--- src/rtl/id_ex_stage.sv ---
// ID/EX pipeline register: latches decoded control and operands, bypasses the
// same-cycle WB write, pre-computes EX forwarding selects and detects load-use hazards.
module id_ex_stage #(
    parameter int DATA_W  = 32,
    parameter int ALUOP_W = 4,
    parameter int CNT_W   = 16
) (
    input  logic               clk,
    input  logic               reset,
    input  logic               stall_in,
    input  logic               flush,
    input  logic               id_valid,
    input  logic [4:0]         id_rs,
    input  logic [4:0]         id_rt,
    input  logic               id_uses_rs,
    input  logic               id_uses_rt,
    input  logic [4:0]         id_dest,
    input  logic [DATA_W-1:0]  id_read_data1,
    input  logic [DATA_W-1:0]  id_read_data2,
    input  logic [DATA_W-1:0]  id_imm,
    input  logic               id_reg_write,
    input  logic               id_mem_read,
    input  logic               id_mem_write,
    input  logic               id_alu_src,
    input  logic [ALUOP_W-1:0] id_alu_op,
    input  logic               exmem_reg_write,
    input  logic [4:0]         exmem_dest,
    input  logic               wb_reg_write_en,
    input  logic [4:0]         wb_dest,
    input  logic [DATA_W-1:0]  wb_data,
    output logic               ex_valid,
    output logic               ex_reg_write,
    output logic               ex_mem_read,
    output logic               ex_mem_write,
    output logic               ex_alu_src,
    output logic [ALUOP_W-1:0] ex_alu_op,
    output logic [4:0]         ex_dest,
    output logic [DATA_W-1:0]  ex_op_a,
    output logic [DATA_W-1:0]  ex_op_b,
    output logic [DATA_W-1:0]  ex_imm,
    output logic [1:0]         ex_fwd_a,
    output logic [1:0]         ex_fwd_b,
    output logic               hazard_stall,
    output logic [CNT_W-1:0]   bubble_count
);

    localparam logic [1:0] FWD_REG   = 2'b00;
    localparam logic [1:0] FWD_EXMEM = 2'b01;
    localparam logic [1:0] FWD_MEMWB = 2'b10;

    // $0 is hardwired to zero, so it never forwards and never creates a hazard.
    function automatic logic src_match(input logic uses, input logic [4:0] r,
                                       input logic [4:0] src);
        return uses && (r != 5'd0) && (r == src);
    endfunction

    logic              rs_from_ex, rt_from_ex;
    logic              rs_from_mem, rt_from_mem;
    logic              rs_from_wb, rt_from_wb;
    logic              load_use;
    logic              insert_bubble;
    logic [1:0]        fwd_a_nxt, fwd_b_nxt;
    logic [DATA_W-1:0] op_a_nxt, op_b_nxt;

    always_comb begin
        rs_from_ex  = ex_valid && ex_reg_write && src_match(id_uses_rs, ex_dest, id_rs);
        rt_from_ex  = ex_valid && ex_reg_write && src_match(id_uses_rt, ex_dest, id_rt);
        rs_from_mem = exmem_reg_write && src_match(id_uses_rs, exmem_dest, id_rs);
        rt_from_mem = exmem_reg_write && src_match(id_uses_rt, exmem_dest, id_rt);
        rs_from_wb  = wb_reg_write_en && src_match(id_uses_rs, wb_dest, id_rs);
        rt_from_wb  = wb_reg_write_en && src_match(id_uses_rt, wb_dest, id_rt);

        // The instruction now in EX has priority over the older one in EX/MEM.
        if (rs_from_ex)
            fwd_a_nxt = FWD_EXMEM;
        else if (rs_from_mem)
            fwd_a_nxt = FWD_MEMWB;
        else
            fwd_a_nxt = FWD_REG;

        if (rt_from_ex)
            fwd_b_nxt = FWD_EXMEM;
        else if (rt_from_mem)
            fwd_b_nxt = FWD_MEMWB;
        else
            fwd_b_nxt = FWD_REG;

        // register_file is not write-through, so its read port is stale on a WB hit.
        op_a_nxt = rs_from_wb ? wb_data : id_read_data1;
        op_b_nxt = rt_from_wb ? wb_data : id_read_data2;
    end

    assign load_use = ex_valid && ex_mem_read &&
                      (src_match(id_uses_rs, ex_dest, id_rs) ||
                       src_match(id_uses_rt, ex_dest, id_rt));

    assign hazard_stall  = id_valid && load_use && !flush;
    assign insert_bubble = flush || hazard_stall || !id_valid;

    always_ff @(posedge clk or negedge reset) begin
        if (!reset) begin
            ex_valid     <= 1'b0;
            ex_reg_write <= 1'b0;
            ex_mem_read  <= 1'b0;
            ex_mem_write <= 1'b0;
            ex_alu_src   <= 1'b0;
            ex_alu_op    <= '0;
            ex_dest      <= '0;
            ex_op_a      <= '0;
            ex_op_b      <= '0;
            ex_imm       <= '0;
            ex_fwd_a     <= FWD_REG;
            ex_fwd_b     <= FWD_REG;
            bubble_count <= '0;
        end else if (!stall_in) begin
            if (insert_bubble) begin
                ex_valid     <= 1'b0;
                ex_reg_write <= 1'b0;
                ex_mem_read  <= 1'b0;
                ex_mem_write <= 1'b0;
                ex_alu_src   <= 1'b0;
                ex_alu_op    <= '0;
                ex_dest      <= '0;
                ex_op_a      <= '0;
                ex_op_b      <= '0;
                ex_imm       <= '0;
                ex_fwd_a     <= FWD_REG;
                ex_fwd_b     <= FWD_REG;
                // Only squashed real instructions count; idle ID slots do not.
                if (id_valid && (bubble_count != {CNT_W{1'b1}}))
                    bubble_count <= bubble_count + CNT_W'(1);
            end else begin
                ex_valid     <= 1'b1;
                ex_reg_write <= id_reg_write;
                ex_mem_read  <= id_mem_read;
                ex_mem_write <= id_mem_write;
                ex_alu_src   <= id_alu_src;
                ex_alu_op    <= id_alu_op;
                ex_dest      <= id_dest;
                ex_op_a      <= op_a_nxt;
                ex_op_b      <= op_b_nxt;
                ex_imm       <= id_imm;
                ex_fwd_a     <= fwd_a_nxt;
                ex_fwd_b     <= fwd_b_nxt;
            end
        end
    end

endmodule

--- config.mk ---
export PLATFORM = ihp-sg13g2
export DESIGN_NAME = id_ex_stage
export DESIGN_NICKNAME = d
export VERILOG_FILES = /design/src/rtl/id_ex_stage.sv
export SDC_FILE = /design/constraint.sdc
export NUM_CORES = 1
export LEC_CHECK = 0
export BUFFER_PORTS_ARGS = -buffer_cell sg13g2_buf_2
export CORE_ASPECT_RATIO = 0.7
export CORE_UTILIZATION = 42
export CTS_CLUSTER_SIZE = 7
export DETAILED_ROUTE_END_ITERATION = 12
export PLACE_DENSITY = 0.7
export SYNTH_ARGS = -nofsm -noshare
export SYNTH_HDL_FRONTEND = slang
export SYNTH_SLANG_ARGS = --single-unit
--- constraint.sdc ---
create_clock -name clk -period 3.4 [get_ports clk]
set_clock_uncertainty 0.2 [all_clocks]
set_input_delay 0.51 -clock clk [delete_from_list [all_inputs] [get_ports clk]]
set_output_delay 0.51 -clock clk [all_outputs]
set_load 0.1 [all_outputs]
==> results.tsv <==
metric	value	unit
DP HPWL	27500	um
peak supply drop	10.0	mV
max-fanout violation count	1	
die area	0.0432	mm2
fill count	1531	
reg2reg setup slack	1.10	ns
Final setup violation count	0	
pwr/cell area	292	mW/mm2
worst path bufs/invs	1	
WL Metal2	17100	um
Pleak	0.860	uW
Hold-fix buffers, CTS	0	
sequential area share after synthesis	51.0	%
Yosys reg bits	130	
Worst Path Max Fanout	7	
Top-Level Pins	301	
HP Start	ex_imm[15]	
n_taps	0	
R2R cell count	10	
# diodes	0	
syn_area_per_cell	17.5	um2
worst r2r dst	ex_imm[17]	
fin nets	1284	
Max stage delay on crit path	0.28	ns
Final min period	2.51	ns
DRC	0	
vias in the first global route	6920	
post-synthesis cell type count	28	
initial core utilization	43.5	%
mapped cell area	0.0125	mm2
Final Slew Violations	0	
fmax	0.398	GHz
Worst-Skew Late Latency	0.36	ns
Worst Path Required	2.69	ns
CTS tree	done	
total global-route track usage	10.2	%
initial antenna violation count	0	
Hold Path Sink	ex_imm[15]	
Tcrit/Tclk final	73.9	%
Max-slew headroom	77.6	%
Final ANT Viol Nets	0	
CTS buffer count	49	
commonest cells after routing, fill and taps aside	302 x buf_2, 130 x dfrbpq_1, 122 x nand2_1	
Util after Layout	58.8	%
Core Region	0.0287	mm2
first-pass iteration count of the detailed router	4	
family with the most delay on the worst path	simple AND/OR/NAND/NOR gates	
Synth area leader	dfrbpq_1	
Hold Crit Class	register to register	
most area-consuming cells after synthesis	dfrbpq_1 51%, mux2_1 9.4%, o21ai_1 8.6%	
first-pass GRT wire length	50100	um
slew at the pin with the worst max-slew slack	0.561	ns
YS warnings	1	
Maximum Capacitance Violations	0	
largest net degree at the start of global routing	17	
site row count	37	
final hold violations	0	
Critical Path Sink Type	output pin	
DR WL/cell	30.6	um
failing checks	max-fanout violations	
Metal3 WL post-DR	16300	um
# Post-CTS Setup Buffers	0	
most common cell after layout, fill and taps aside	buf_2	
RSZ-0062 raised after global routing	no	
Worst Setup Start Kind	register	
CTS Sinks	130	
root buf cell	buf_8	
RR Startpoint	ex_dest[3]	
syn_nets	884	
Starting DRT DRC Count	322	
Hold Path Cell Cnt	2	
H-Tree Depth	5	
CP Cell Sequence	xnor2_1 > nand4_1 > nor4_2 > o21ai_1 > nor2_1 > buf_2	
Area growth, synth to finish	35.2	%
final RePlAce weighted congestion	0.596	
Die Wd	241	um
Setup Total Neg Slack	0	ns
status	finished, violations left	
chip height	179	um
post-synth top area share	51.0	%
WL final	34100	um
vias per cell	5.89	
Arr. time, crit path	1.80	ns
share of layout cells above drive strength 1	32.5	%
Metal4 wire length	573	um
port buffer count	300	
Worst path slowest cell	dfrbpq_1	
vias	6557	
CTS resizes	0	
cell count after synthesis	714	
Reg clk slew, reported paths	0.03	ns
clk buf depth	3	
critical path class	register to output pin	
grt total ovfl	0	
## kinds of logic after synthesis
group / share of synthesized area (%)
simple gates: 19.9
flops: 51.0
compound gates: 9.41
mux: 9.44
buf+inv: 5.17
xor+xnor: 5.11
## worst max path at each step
| stage | start | to | slack (ns) | cells past startpoint |
|---|---|---|---|---|
| floorplan | ex_dest[0] | hazard_stall | 0.70 | 8 |
| global placement | wb_dest[4] | ex_op_b[21] | 0.98 | 8 |
| detailed placement | id_rt[2] | ex_op_a[25] | 0.95 | 11 |
| CTS | ex_dest[2] | hazard_stall | 0.87 | 6 |
| global route | ex_dest[2] | hazard_stall | 0.65 | 6 |
| finish | ex_dest[2] | hazard_stall | 0.89 | 6 |
## sequential cells by signal (all words and copies together) (netlist names)
| name | count |
|---|---|
| ex_op_a | 32 |
| ex_fwd_a | 2 |
| ex_alu_src | 1 |
| ex_alu_op | 4 |
| ex_mem_read | 1 |
| ex_dest | 5 |
| ex_fwd_b | 2 |
| ex_valid | 1 |
| ex_mem_write | 1 |
| ex_op_b | 32 |
| ex_reg_write | 1 |
| ex_imm | 32 |
| bubble_count | 16 |
## area by class of cell
class / instances / area (um2) / area share [%]
Timing Repair Buffer: 409 / 3520 / 20.9
Clock buffer: 49 / 1500 / 8.90
Multi-Input combinational cell: 523 / 5480 / 32.5
Inverter: 1 / 5.44 / 0.0322
Clock inverter: 2 / 10.9 / 0.0644
Sequential cell: 130 / 6370 / 37.7
## metal layers
metal	vias up	GRT usage, %	part of all wire, %
Metal3	99	17.8	48
Metal1	3398	-	-
Metal5	-	0	0.015
Metal2	3058	23.7	50
Metal4	2	0	1.7
## worst min-delay path: stages (launching register included)
cell	delay [ns]
dfrbpq_1	0.17
nand2_1	0.04
o21ai_1	0.04
## cells in the mapped netlist, drive strengths merged
| master | count |
|---|---|
| buf | 60 |
| a21oi | 9 |
| nor3 | 3 |
| nand2 | 122 |
| a21o | 1 |
| or4 | 1 |
| dfrbpq | 130 |
| and3 | 2 |
| nor4 | 6 |
| o21ai | 118 |
| nor2 | 2 |
| nand2b | 6 |
| mux2 | 65 |
| and2 | 6 |
| or3 | 1 |
| nand3 | 117 |
| inv | 1 |
| nor2b | 3 |
| xnor2 | 30 |
| xor2 | 14 |
| nand4 | 17 |
## metrics by stage
step	hold slack, ns	total power, uW	cells	setup slack [ns]	cell area, um2
after CTS	0.0828	4960	1114	0.866	16900
after detailed placement	0.0806	2980	1063	0.946	15400
after global placement	0.0760	2980	1063	0.981	15400
after floorplan	0.341	2760	714	0.703	12500
final	0.0852	4940	1114	0.886	16900
after global routing	0.0995	5080	1114	0.653	16900
## report_power, final
| group | internal [uW] | switching, uW | total, uW |
|---|---|---|---|
| Sequential | 2200 | 54.5 | 2260 |
| Combinational | 188 | 523 | 712 |
| Clock | 1390 | 576 | 1970 |
No activity file was read; power rests on OpenSTA's default activity.
